$ cat src/rtl/config_chain_loader_pkg.sv
// ----------------------------------------------------------------------------
// config_chain_loader_pkg
//   Shared definitions for the configuration chain loader: the state width and
//   the FSM state encodings (IDLE=0, LOAD=1, SHIFT=2, LATCH=3, DONE=4).
// ----------------------------------------------------------------------------
package config_chain_loader_pkg;

  localparam int STATE_W = 3;

  typedef enum logic [STATE_W-1:0] {
    S_IDLE  = 3'd0,
    S_LOAD  = 3'd1,
    S_SHIFT = 3'd2,
    S_LATCH = 3'd3,
    S_DONE  = 3'd4
  } state_e;

endpackage

$ cat src/rtl/cfg_word_serializer.sv
// ----------------------------------------------------------------------------
// cfg_word_serializer
//   IN_W-bit shift register used both as a parallel-in/serial-out stage (the
//   loader reads par_o[0]) and as a serial-in/parallel-out stage (ser_i enters
//   at the MSB on every shift). Tracks how many bits of the current word have
//   been shifted and flags the shift that reaches the per-word limit.
//
// Ports:
//   clk, rst     clock, asynchronous active-low reset
//   clr_i        drop the current word (register and bit count cleared)
//   load_i       capture data_i and restart the per-word bit count
//   data_i       parallel word
//   limit_i      number of bits in the current word (1..IN_W)
//   shift_i      shift right by one, ser_i enters at the MSB
//   ser_i        serial input
//   par_o        register contents
//   last_o       this shift is the final bit of the current word
// ----------------------------------------------------------------------------
module cfg_word_serializer
  import config_chain_loader_pkg::*;
#(
  parameter int IN_W  = 32,
  parameter int LIM_W = $clog2(IN_W + 1)
) (
  input  logic             clk,
  input  logic             rst,
  input  logic             clr_i,
  input  logic             load_i,
  input  logic [IN_W-1:0]  data_i,
  input  logic [LIM_W-1:0] limit_i,
  input  logic             shift_i,
  input  logic             ser_i,
  output logic [IN_W-1:0]  par_o,
  output logic             last_o
);

  logic [IN_W-1:0]  shreg_q, shreg_d;
  logic [LIM_W-1:0] cnt_q, cnt_d;

  always_comb begin
    shreg_d = shreg_q;
    cnt_d   = cnt_q;
    if (clr_i) begin
      shreg_d = '0;
      cnt_d   = '0;
    end else if (load_i) begin
      shreg_d = data_i;
      cnt_d   = '0;
    end else if (shift_i) begin
      shreg_d = {ser_i, shreg_q[IN_W-1:1]};
      cnt_d   = cnt_q + 1'b1;
    end
  end

  always_ff @(posedge clk or negedge rst) begin
    if (!rst) begin
      shreg_q <= '0;
      cnt_q   <= '0;
    end else begin
      shreg_q <= shreg_d;
      cnt_q   <= cnt_d;
    end
  end

  assign par_o  = shreg_q;
  assign last_o = shift_i && (cnt_q == limit_i - 1'b1);

endmodule

$ cat src/rtl/config_chain_loader.sv
// ----------------------------------------------------------------------------
// config_chain_loader
//   Streams a configuration bitstream into one serial config chain. Words are
//   accepted on a ready/valid port, shifted LSB-first onto shift_in with cen
//   high, and after exactly CHAIN_LEN bits cset pulses once to latch the chain.
//   abort abandons a load without latching.
//
// Build option:
//   CONFIG_LOADER_READBACK_EN  when defined, shift_out is captured MSB-in while
//   cen=1 and returned as rb_data/rb_valid words (final partial word right-
//   justified, pulsed in the LATCH cycle). When undefined, rb_data/rb_valid
//   are tied to 0 and shift_out is ignored.
//
// Ports:
//   clk, rst           clock, asynchronous active-low reset
//   start, abort       begin a load (IDLE only) / abandon a load
//   cfg_data/valid/ready  config word input handshake
//   cen, shift_in, cset   chain shift enable, serial data, latch pulse
//   shift_out          chain tail (readback)
//   busy, done         load in progress / one-cycle completion pulse
//   rb_data, rb_valid  readback word and its one-cycle strobe
// ----------------------------------------------------------------------------
module config_chain_loader
  import config_chain_loader_pkg::*;
#(
  parameter int CHAIN_LEN = 3072,
  parameter int IN_W      = 32
) (
  input  logic            clk,
  input  logic            rst,
  input  logic            start,
  input  logic            abort,
  input  logic [IN_W-1:0] cfg_data,
  input  logic            cfg_valid,
  output logic            cfg_ready,
  output logic            cen,
  output logic            shift_in,
  output logic            cset,
  input  logic            shift_out,
  output logic            busy,
  output logic            done,
  output logic [IN_W-1:0] rb_data,
  output logic            rb_valid
);

  localparam int CNT_W = $clog2(CHAIN_LEN + 1);
  localparam int LIM_W = $clog2(IN_W + 1);

  state_e           state_q;
  logic             rdy_q, cen_q, cset_q, busy_q, done_q;
  logic [CNT_W-1:0] cnt_q;
  logic [LIM_W-1:0] lim_q;

  logic             hs, shift_en, word_last, chain_last;
  logic [IN_W-1:0]  tx_par;
  logic [IN_W-2:0]  unused_tx_par;

  // Bits in the next word: a full word, or whatever is left of the chain.
  function automatic logic [LIM_W-1:0] word_limit(input logic [CNT_W-1:0] sent);
    int rem;
    rem = CHAIN_LEN - int'(sent);
    if (rem >= IN_W) return LIM_W'(IN_W);
    else             return LIM_W'(rem);
  endfunction

  // abort masks the handshake so a word offered in the same cycle is kept.
  assign hs         = rdy_q && cfg_valid && !abort;
  assign shift_en   = cen_q && !abort;
  assign chain_last = (cnt_q == CNT_W'(CHAIN_LEN - 1));

  always_ff @(posedge clk or negedge rst) begin
    if (!rst) begin
      state_q <= S_IDLE;
      rdy_q   <= 1'b0;
      cen_q   <= 1'b0;
      cset_q  <= 1'b0;
      busy_q  <= 1'b0;
      done_q  <= 1'b0;
      cnt_q   <= '0;
      lim_q   <= '0;
    end else begin
      cset_q <= 1'b0;
      done_q <= 1'b0;
      if (abort && state_q != S_IDLE) begin
        state_q <= S_IDLE;
        rdy_q   <= 1'b0;
        cen_q   <= 1'b0;
        busy_q  <= 1'b0;
        cnt_q   <= '0;
      end else begin
        case (state_q)
          S_IDLE: begin
            if (start && !abort) begin
              state_q <= S_LOAD;
              rdy_q   <= 1'b1;
              busy_q  <= 1'b1;
            end
          end
          S_LOAD: begin
            if (hs) begin
              state_q <= S_SHIFT;
              rdy_q   <= 1'b0;
              cen_q   <= 1'b1;
              lim_q   <= word_limit(cnt_q);
            end
          end
          S_SHIFT: begin
            cnt_q <= cnt_q + 1'b1;
            if (word_last) begin
              cen_q <= 1'b0;
              if (chain_last) begin
                state_q <= S_LATCH;
                cset_q  <= 1'b1;
              end else begin
                state_q <= S_LOAD;
                rdy_q   <= 1'b1;
              end
            end
          end
          S_LATCH: begin
            state_q <= S_DONE;
            busy_q  <= 1'b0;
            done_q  <= 1'b1;
            cnt_q   <= '0;
          end
          S_DONE: begin
            state_q <= S_IDLE;
          end
          default: begin
            state_q <= S_IDLE;
            rdy_q   <= 1'b0;
            cen_q   <= 1'b0;
            busy_q  <= 1'b0;
            cnt_q   <= '0;
          end
        endcase
      end
    end
  end

  cfg_word_serializer #(
    .IN_W (IN_W),
    .LIM_W(LIM_W)
  ) u_tx (
    .clk    (clk),
    .rst    (rst),
    .clr_i  (abort),
    .load_i (hs),
    .data_i (cfg_data),
    .limit_i(lim_q),
    .shift_i(shift_en),
    .ser_i  (1'b0),
    .par_o  (tx_par),
    .last_o (word_last)
  );

  assign unused_tx_par = tx_par[IN_W-1:1];

  assign cfg_ready = rdy_q && !abort;
  assign cen       = cen_q;
  assign shift_in  = cen_q && tx_par[0];
  assign cset      = cset_q;
  assign busy      = busy_q;
  assign done      = done_q;

`ifdef CONFIG_LOADER_READBACK_EN
  logic [IN_W-1:0] rb_par, rb_data_q;
  logic            rb_valid_q;
  logic            unused_rb_last;

  // A short final word sits in the top bits; move it down to bit 0.
  function automatic logic [IN_W-1:0] right_justify(input logic [IN_W-1:0] w,
                                                    input logic [LIM_W-1:0] lim);
    return w >> (IN_W - int'(lim));
  endfunction

  cfg_word_serializer #(
    .IN_W (IN_W),
    .LIM_W(LIM_W)
  ) u_rb (
    .clk    (clk),
    .rst    (rst),
    .clr_i  (abort),
    .load_i (hs),
    .data_i ('0),
    .limit_i(lim_q),
    .shift_i(shift_en),
    .ser_i  (shift_out),
    .par_o  (rb_par),
    .last_o (unused_rb_last)
  );

  // The word is complete including the bit sampled on the last shift, so the
  // strobe lands in the following LOAD (or LATCH) cycle.
  always_ff @(posedge clk or negedge rst) begin
    if (!rst) begin
      rb_data_q  <= '0;
      rb_valid_q <= 1'b0;
    end else begin
      rb_valid_q <= word_last;
      if (word_last) rb_data_q <= right_justify({shift_out, rb_par[IN_W-1:1]}, lim_q);
    end
  end

  assign rb_data  = rb_data_q;
  assign rb_valid = rb_valid_q;
`else
  logic unused_shift_out;
  assign unused_shift_out = shift_out;
  assign rb_data  = '0;
  assign rb_valid = 1'b0;
`endif

endmodule
$ cat config.mk
export PLATFORM = ihp-sg13g2
export DESIGN_NAME = config_chain_loader
export DESIGN_NICKNAME = d
export VERILOG_FILES = /design/src/rtl/config_chain_loader_pkg.sv /design/src/rtl/cfg_word_serializer.sv /design/src/rtl/config_chain_loader.sv
export SDC_FILE = /design/constraint.sdc
export NUM_CORES = 1
export LEC_CHECK = 0
export BUFFER_PORTS_ARGS = -buffer_cell sg13g2_buf_2
export CORE_AREA = 24 24 145 172
export CTS_CLUSTER_SIZE = 5
export DETAILED_ROUTE_END_ITERATION = 12
export DIE_AREA = 0 0 169 196
export PLACE_DENSITY_LB_ADDON = 0.12
export SYNTH_ARGS = -nofsm -noshare
export SYNTH_HDL_FRONTEND = slang
export SYNTH_SLANG_ARGS = --single-unit
$ cat constraint.sdc
create_clock -name clk -period 1.8 [get_ports clk]
set_clock_uncertainty 0.15 [all_clocks]
set_input_delay 0.09 -clock clk [delete_from_list [all_inputs] [get_ports clk]]
set_output_delay 0.09 -clock clk [all_outputs]
set_load 0.02 [all_outputs]
==> results.yml, run 1 <==
clocking:
  clock_latency_ps: 300
  clk_pin_slew_worst_paths_ps: 30
  postCtsHoldBufs: 35
  clock-sinks: 64
  h-tree-depth: 4
  cts-buffers-inserted: 17
  cts.repair.resized: 0
  cts_buffer_depth: 2
  cts_setup_buffers: 0
  cts_tree: "built"
  root_buffer: "buf_8"
synth:
  yosysWarningCount: 1
  synth_top_area_cell: "dfrbpq_1"
  ys_ff_latch: 64
  syn_area_per_cell_um2: 15.54
  synth.area.top_cells: "dfrbpq_1 48%, a21o_1 6.6%, a21oi_1 5.6%"
  syn_area_mm2: 0.006496
  synth_cell_types: 30
  synthCells: 418
  yosysTopAreaCellShare_pct: 48.27
  yosysSeqAreaShare_pct: 48.27
min_path:
  hold_path.class: "input port to flop"
  holdPathStages: 3
  hold_end: "u_tx.cnt_q[0]$_DFFE_PN0P_"
  hold_start: "cfg_valid"
detailed_routing:
  drc: 0
  drt-metal2-wl_um: 6968
  routedWlPerCell_um: 23.15
  vias: 2923
  drt-total-wl_um: 12270
  viasPerCell: 5.515
  drtIter0Drc: 194
  drt_first_pass_iters: 4
  antenna_left: 0
  wl_metal3_um: 5056
  metal4_length_um: 246
status:
  violations: "fanout limit"
  status: "finished with violations"
die:
  core_mm2: 0.01737
  die-height_um: 196
  dieArea_mm2: 0.03312
  die-width_um: 169
  fp-row-count: 38
  io-pin-count: 77
  start_util_pct: 37.39
  tap_cells: 0
power:
  pwr-share-clk_pct: 38.8
  p_leak_uw: 0.6211
  seqPwrFrac_pct: 47.3
  p_sw_share_pct: 20.04
  powerDensity_mw_per_mm2: 567.5
  combPwrFrac_pct: 13.9
  p_int_uw: 3765
  power.switching_uw: 943.8
  peakVddDrop_v: 0.008324
cells_and_area:
  final_cell_mix: "64 x dfrbpq_1, 43 x buf_2, 42 x buf_1"
  drive_above_1_share_pct: 12.26
  final_area_mm2: 0.008299
  area_growth_pct: 27.77
  final_common_cell: "dfrbpq_1"
  n_antenna_cell: 0
  final_nets: 570
  fillers: 1023
global_route:
  grt_max_degree: 17
  grt.overflow.total: 0
  grt_pass1_vias: 3064
  antenna_found_initial: 0
  grt_use_total_pct: 5.263
  grt_pass1_wl_um: 19630
sta:
  max_freq_mhz: 663.2
  hold_violations: 0
  period_share_pct: 83.77
  max_slew.worst_pin.slew_ps: 355.9
  setup_viol: 0
  min_period_ps: 1508
  fanout_violations: 1
  rsz0062_at_grt: "false"
  setup_tns_ps: 0
  slew_headroom_pct: 85.80
  slew_viol_final: 0
worst_setup_path:
  regToRegStartpoint: "lim_q[0]$_DFFE_PN0P_"
  critPathLaunchType: "input port"
  worst_r2r_endpoint: "state_q[1]$_DFFE_PN0P_"
  crit_path_start: "abort"
  path_max_fanout: 8
  path_class: "input port to flop"
  crit_arrival_ps: 1530
  ff2ff_path_depth: 6
  reg2reg_setup_slack_ps: 340
  cp.required_ps: 1820
  cp-end-kind: "flop"
placed_design:
  globalplace.congestion: 0.5186
  numPortBuffers: 42
  dp_hpwl_um: 9312
  post_dp_cell_area_mm2: 0.006978
job:
  maxCapViolations: 0
## state kept, by name, indices dropped and copies added (netlist names)
signal	count
u_tx.par_o	32
cnt_q	12
lim_q	6
u_tx.cnt_q	6
state_q	3
busy	1
cen	1
cset	1
done	1
rdy_q	1
## cells in the mapped netlist (all sizes together)
| cell type | n |
|---|---|
| a21o | 34 |
| a21oi | 40 |
| a221oi | 1 |
| a22oi | 4 |
| and2 | 35 |
| and3 | 1 |
| buf | 58 |
| dfrbpq | 64 |
| inv | 11 |
| mux2 | 2 |
| nand2 | 22 |
| nand2b | 5 |
| nand3 | 9 |
| nand4 | 3 |
| nor2 | 33 |
| nor2b | 6 |
| nor3 | 37 |
| nor4 | 4 |
| o21ai | 18 |
| or2 | 3 |
| or3 | 2 |
| or4 | 1 |
| tielo | 1 |
| xnor2 | 12 |
| xor2 | 12 |
## cell families after synthesis
group                  count (synthesis)  synth area share [%]
AO/OA/AOI/OAI                         97                 15.64
XOR/XNOR                              24                 5.363
buffers and inverters                 69                 8.129
flip-flops                            64                 48.27
multiplexers                           2                0.5587
other                                  1                0.1117
AND/OR/NAND/NOR                      161                 21.93
## metrics by stage
stage / cells / hold WS [ps] / worst slack (ps) / utilization [%] / total power (µW)
global route: 530 / 35.82 / 178.8 / 47.77 / 4909
floorplan: 450 / 35.57 / 483.6 / - / 2686
global placement: 478 / 114.4 / 333.6 / 40.16 / 2847
detailed placement: 478 / 120.9 / 324.0 / 40.16 / 2853
CTS: 530 / 23.35 / 297.7 / 47.77 / 4750
finish: 530 / 36.95 / 292.1 / 47.77 / 4710
## area by class of cell
cell class | instances | area, µm² | share of cell area (%)
clock buffers | 17 | 749.3 | 9.029
tie cells | 33 | 239.5 | 2.886
flip-flops and latches | 64 | 3135 | 37.78
repair buffers | 121 | 1290 | 15.54
multi-input cells | 284 | 2825 | 34.04
inverters | 11 | 59.88 | 0.7215
## layer usage
metal,GRT usage [%],share of wire [%],up-vias
Metal1,-,-,1624
Metal2,14.22,57,1258
Metal3,7.540,41,41
Metal4,0,2.0,0
Metal5,0,0,-
## worst max-delay path by stage
stage                             endpoint  depth (start not counted)
floorplan           state_q[1]$_DFFE_PN0P_                          7
global placement    state_q[1]$_DFFE_PN0P_                          6
detailed placement  state_q[1]$_DFFE_PN0P_                          6
CTS                  cnt_q[11]$_DFFE_PN0P_                          9
global route          cnt_q[6]$_DFFE_PN0P_                          9
finish               cnt_q[11]$_DFFE_PN0P_                          9
## critical path, stage by stage
cell	delay, ps
dlygate4sd3_1	350
buf_2	120
buf_1	160
or2_1	140
a21oi_1	180
nor4_1	230
nand2_1	110
xnor2_1	100
nor2_1	50
## power groups by stage
stage,sequential [µW],combinational [µW],clock [µW]
final,2230,655,1830
after global routing,2240,735,1930
after CTS,2230,657,1870
after detailed placement,2240,608,0
after global placement,2240,605,0
after floorplan,2220,465,0
No activity file was read; power rests on OpenSTA's default activity.
==> run 2, diff against run 1 <==
==> constraint.sdc (replaced) <==
create_clock -name clk -period 1.6 [get_ports clk]
set_clock_uncertainty 0.15 [all_clocks]
set_input_delay 0.08 -clock clk [delete_from_list [all_inputs] [get_ports clk]]
set_output_delay 0.08 -clock clk [all_outputs]
set_load 0.02 [all_outputs]
==> run 2 against run 1 <==
  * The run still ends with fanout limit unresolved
  * Die area did not move
  * Core utilization rose by 0.51 points
  * Sequential share of layout area fell by 0.38 points
  * Non-clock buffer count rose by 6
  * Global-route usage rose by 0.17 points
  * Critical path depth rose by 1
  * Register-to-register slack got worse by 230 ps
  * Wire length rose by 3.3%
  * Critical endpoint is now u_tx.par_o[31]$_DFFE_PN0P_
  * Highest routed layer unchanged
==> results.yml, run 2 (synthesized netlist as in run 1, its figures left out) <==
global_route:
  grt_pass1_vias: 3227
  grt_pass1_wl_um: 20600
  use_metal4_pct: 0
  antenna_found_initial: 0
  grt.overflow.total: 0
  metal3_usage_pct: 8.130
  grt_use_metal2_pct: 14.22
  busiest_layer: "Metal2"
  grt_use_total_pct: 5.428
  grt_max_degree: 17
power:
  p_leak_uw: 0.6159
  p_int_uw: 4254
  pwr-share-clk_pct: 38.5
  seqPwrFrac_pct: 47.0
  peakVddDrop_v: 0.01013
  p_sw_share_pct: 20.11
  total_power_uw: 5326
  combPwrFrac_pct: 14.4
  power.switching_uw: 1071
  powerDensity_mw_per_mm2: 634.9
clocking:
  cts-buffers-inserted: 17
  clock-sinks: 64
  clock_latency_ps: 290
  cts_buffer_depth: 2
  cts_setup_buffers: 0
  cts_tree: "built"
  root_buffer: "buf_8"
  clk_pin_slew_worst_paths_ps: 30
  h-tree-depth: 4
cells_and_area:
  area_growth_pct: 29.13
  n_antenna_cell: 0
  largest_reg_flops: 32
  final_cell_mix: "63 x dfrbpq_1, 46 x buf_2, 42 x buf_1"
  final_common_cell: "dfrbpq_1"
  final_nets: 576
  drive_above_1_share_pct: 13.62
  fillers: 1031
worst_setup_path:
  reg2reg_setup_slack_ps: 110
  crit_end: "u_tx.par_o[31]$_DFFE_PN0P_"
  path_max_fanout: 8
  ff2ff_path_depth: 8
  path_class: "input port to flop"
  crit_arrival_ps: 1520
  worst_r2r_endpoint: "u_tx.par_o[31]$_DFFE_PN0P_"
  cp-end-kind: "flop"
  crit_path_start: "abort"
  critPathLaunchType: "input port"
  regToRegStartpoint: "rdy_q$_DFFE_PN0P_"
  cp.required_ps: 1620
placed_design:
  globalplace.congestion: 0.5160
  numPortBuffers: 42
  dp_hpwl_um: 9835
die:
  die-height_um: 196
  core_mm2: 0.01737
  start_util_pct: 37.39
  dieArea_mm2: 0.03312
  tap_cells: 0
  io-pin-count: 77
  die-width_um: 169
  fp-row-count: 38
detailed_routing:
  routedWlPerCell_um: 23.64
  vias: 2957
  drc: 0
  viasPerCell: 5.517
  drt-total-wl_um: 12670
  antenna_left: 0
  drt_first_pass_iters: 4
  drtIter0Drc: 101
sta:
  rsz0062_at_grt: "false"
  setup_tns_ps: 0
  period_share_pct: 93.54
  slew_viol_final: 0
  fanout_violations: 1
  min_period_ps: 1497
  max_freq_mhz: 668.2
  setup_viol: 0
  hold_violations: 0
  max_slew.worst_pin.slew_ps: 309.4
  slew_headroom_pct: 87.66
status:
  status: "finished with violations"
  violations: "fanout limit"
job:
  maxCapViolations: 0
min_path:
  hold_path.class: "input port to flop"
## run 2: per-layer routing
metal | vias up | wire (µm) | share of wire (%)
Metal5 | - | 0 | 0
Metal4 | 0 | 89 | 0.70
Metal3 | 21 | 5164 | 41
Metal2 | 1306 | 7417 | 59
Metal1 | 1630 | - | -
## run 2: through the flow
stage | setup WS [ps] | utilization [%] | std cells | instance area [µm²] | hold slack (ps)
2_1_floorplan | 283.6 | - | 450 | 6728 | 25.57
6_report | 103.4 | 48.28 | 536 | 8388 | 18.62
3_5_place_dp | 144.5 | 40.51 | 483 | 7038 | 104.3
4_1_cts | 22.35 | 48.20 | 536 | 8375 | 13.77
3_3_place_gp | 168.7 | 40.51 | 483 | 7038 | 103.5
5_1_grt | 6.464 | 48.28 | 536 | 8388 | 51.10
## run 2: power groups by stage
| stage | logic (µW) | registers [µW] | clock network (µW) |
|---|---|---|---|
| after global routing | 864 | 2520 | 2160 |
| final | 768 | 2510 | 2050 |
| after global placement | 704 | 2520 | 0 |
| after detailed placement | 712 | 2520 | 0 |
| after CTS | 769 | 2500 | 2090 |
| after floorplan | 524 | 2500 | 0 |
## run 2: how the worst min path moves through the flow
stage | endpoint | slack, ps | start | depth (start not counted)
finish | u_tx.cnt_q[0]$_DFFE_PN0P_ | 20 | cfg_valid | 3
global route | u_tx.cnt_q[5]$_DFFE_PN0P_ | 50 | cfg_valid | 3
CTS | u_tx.cnt_q[0]$_DFFE_PN0P_ | 10 | cfg_valid | 3
detailed placement | u_tx.par_o[31]$_DFFE_PN0P_ | 100 | cfg_data[31] | 3
global placement | u_tx.par_o[31]$_DFFE_PN0P_ | 100 | cfg_data[31] | 3
floorplan | busy$_DFFE_PN0P_ | 30 | rst | 0
## run 2: layout make-up
| type | instances | area (µm²) | share of cell area [%] |
|---|---|---|---|
| tie | 33 | 239.5 | 2.855 |
| timing repair buffer | 127 | 1372 | 16.35 |
| inverter | 11 | 59.88 | 0.7138 |
| sequential | 64 | 3137 | 37.40 |
| multi-input combinational | 284 | 2830 | 33.74 |
| clock buffer | 17 | 749.3 | 8.934 |
## run 2: worst max-delay path, cell delays in order
cell           delay (ps)
dlygate4sd3_1         370
buf_4                 100
nor2b_2                60
and2_2                130
buf_8                  90
buf_2                 110
buf_1                  90
nand2_1                70
o21ai_1                40
dlygate4sd3_1         380
## run 2: timing repair
action	in CTS	in global routing
hold buffers	36	0
gates resized for setup	0	4
hold endpoints to repair	38	0
setup endpoints to repair	0	1
==> run 3, diff against run 2 <==
--- a/config.mk
+++ b/config.mk
@@ -11,6 +11,7 @@
 export DETAILED_ROUTE_END_ITERATION = 12
 export DIE_AREA = 0 0 169 196
 export PLACE_DENSITY_LB_ADDON = 0.12
+export SKIP_CTS_REPAIR_TIMING = 1
 export SYNTH_ARGS = -nofsm -noshare
 export SYNTH_HDL_FRONTEND = slang
 export SYNTH_SLANG_ARGS = --single-unit
==> constraint.sdc (replaced) <==
create_clock -name clk -period 1.8 [get_ports clk]
set_clock_uncertainty 0.15 [all_clocks]
set_input_delay 0.09 -clock clk [delete_from_list [all_inputs] [get_ports clk]]
set_output_delay 0.09 -clock clk [all_outputs]
set_load 0.02 [all_outputs]
==> run 3 against run 2 <==
  * The run still ends with fanout limit unresolved
  * Register-to-register slack gained 230 ps
  * First-iteration DRC count grew 94%
  * Non-clock buffer count shrank 6
  * Design area shrank 1.1%
  * Die area is the same
  * Final cell count shrank 1.1%
  * Sequential power shrank 11%
  * Sequential share of layout area grew 0.38 points
  * Core utilization shrank 0.51 points
  * Clock-buffer cell count is the same
  * Critical endpoint is now cnt_q[11]$_DFFE_PN0P_
  * Largest cell class unchanged
==> results.yml, run 3 (synthesized netlist as in run 1, its figures left out) <==
status:
  status: "finished with violations"
  violations: "fanout limit"
detailed_routing:
  drc: 0
  drt-metal2-wl_um: 6957
  drt_first_pass_iters: 4
  vias: 2881
  drt-total-wl_um: 12220
  viasPerCell: 5.436
  metal4_length_um: 235
  wl_metal3_um: 5030
  routedWlPerCell_um: 23.06
  antenna_left: 0
  drtIter0Drc: 196
clocking:
  cts_tree: "built"
  clock-sinks: 64
  cts_buffer_depth: 2
  clock_latency_ps: 300
  h-tree-depth: 4
  cts-buffers-inserted: 17
  clk_pin_slew_worst_paths_ps: 30
  root_buffer: "buf_8"
global_route:
  grt_pass1_wl_um: 18890
  grt.overflow.total: 0
  antenna_found_initial: 0
  grt_use_total_pct: 5.100
  grt_max_degree: 17
  grt_pass1_vias: 2902
worst_setup_path:
  path_max_fanout: 8
  path_cells: "dlygate4sd3_1 > buf_2 > buf_1 > or2_1 > a21oi_1 > nor4_1 > nand2_1 > xnor2_1 > nor2_1"
  cpPeakStageDelay_ps: 350
  crit_arrival_ps: 1520
  cp.required_ps: 1820
  path_buf_inv: 3
  path_delay_family: "buffers and inverters"
  cp_slowest_cell: "dlygate4sd3_1"
  critPathLaunchType: "input port"
  path_class: "input port to flop"
  cp-end-kind: "flop"
sta:
  slew_headroom_pct: 85.71
  setup_tns_ps: 0
  min_period_ps: 1503
  slew_viol_final: 0
  rsz0062_at_grt: "false"
  hold_violations: 0
  period_share_pct: 83.48
  setup_viol: 0
  fanout_violations: 1
  max_freq_mhz: 665.5
  max_slew.worst_pin.slew_ps: 358.3
die:
  die-width_um: 169
  core_mm2: 0.01737
  fp-row-count: 38
  start_util_pct: 37.39
  io-pin-count: 77
  dieArea_mm2: 0.03312
  tap_cells: 0
  die-height_um: 196
power:
  peakVddDrop_v: 0.008323
  p_leak_uw: 0.6207
  powerDensity_mw_per_mm2: 567.3
job:
  maxCapViolations: 0
cells_and_area:
  final_common_cell: "dfrbpq_1"
  post-route-util_pct: 47.77
  final_nets: 570
  n_antenna_cell: 0
  final_cell_mix: "64 x dfrbpq_1, 43 x buf_2, 42 x buf_1"
  final_area_mm2: 0.008299
  drive_above_1_share_pct: 12.26
  area_growth_pct: 27.77
  largest_reg_flops: 32
placed_design:
  numPortBuffers: 42
  post_dp_cell_area_mm2: 0.006978
  dp_hpwl_um: 9312
  globalplace.congestion: 0.5186
min_path:
  hold_path.class: "input port to flop"
## run 3: routing by layer
metal	GRT usage, %	vias up	part of all wire (%)
Metal5	0	-	0
Metal3	7.298	30	41
Metal2	13.80	1226	57
Metal4	0	0	1.9
Metal1	-	1625	-
## run 3: metrics by stage
| stage | cells | hold WS, ps | power [µW] | worst slack (ps) |
|---|---|---|---|---|
| 2_1_floorplan | 450 | 35.57 | 2686 | 483.6 |
| 3_3_place_gp | 478 | 114.4 | 2847 | 333.6 |
| 3_5_place_dp | 478 | 120.9 | 2853 | 324.0 |
| 4_1_cts | 495 | -190.5 | 4704 | 323.0 |
| 5_1_grt | 530 | 35.82 | 4908 | 178.8 |
| 6_report | 530 | 36.56 | 4708 | 297.4 |
## run 3: cell type report
| cell class | count | area (µm²) |
|---|---|---|
| flip-flops and latches | 64 | 3135 |
| clock buffers | 17 | 749.3 |
| fillers | 1024 | 9076 |
| repair buffers | 121 | 1290 |
| tie cells | 33 | 239.5 |
| multi-input cells | 284 | 2825 |
| inverters | 11 | 59.88 |
## run 3: worst min-delay path, stage by stage
cell and delay, ps:
buf_2 60, a21o_1 220, nor2_1 70
## run 3: worst paths after layout
check                                     start                    endpoint  slack [ps]  cells after the start
max                                       abort       cnt_q[11]$_DFFE_PN0P_         300                      9
min                                   cfg_valid   u_tx.cnt_q[0]$_DFFE_PN0P_          40                      3
max reg2reg                lim_q[0]$_DFFE_PN0P_      state_q[1]$_DFFE_PN0P_         340                      6
min reg2reg                lim_q[5]$_DFFE_PN0P_        lim_q[5]$_DFFE_PN0P_         150                      2
max in group asynchronous                   rst  u_tx.par_o[17]$_DFFE_PN0P_         750                      4
min in group asynchronous                   rst   u_tx.cnt_q[5]$_DFFE_PN0P_         230                      2
## run 3: power by group
group	switching, µW	internal (µW)
clock network	500	1330
registers	75.3	2150
logic	367	287
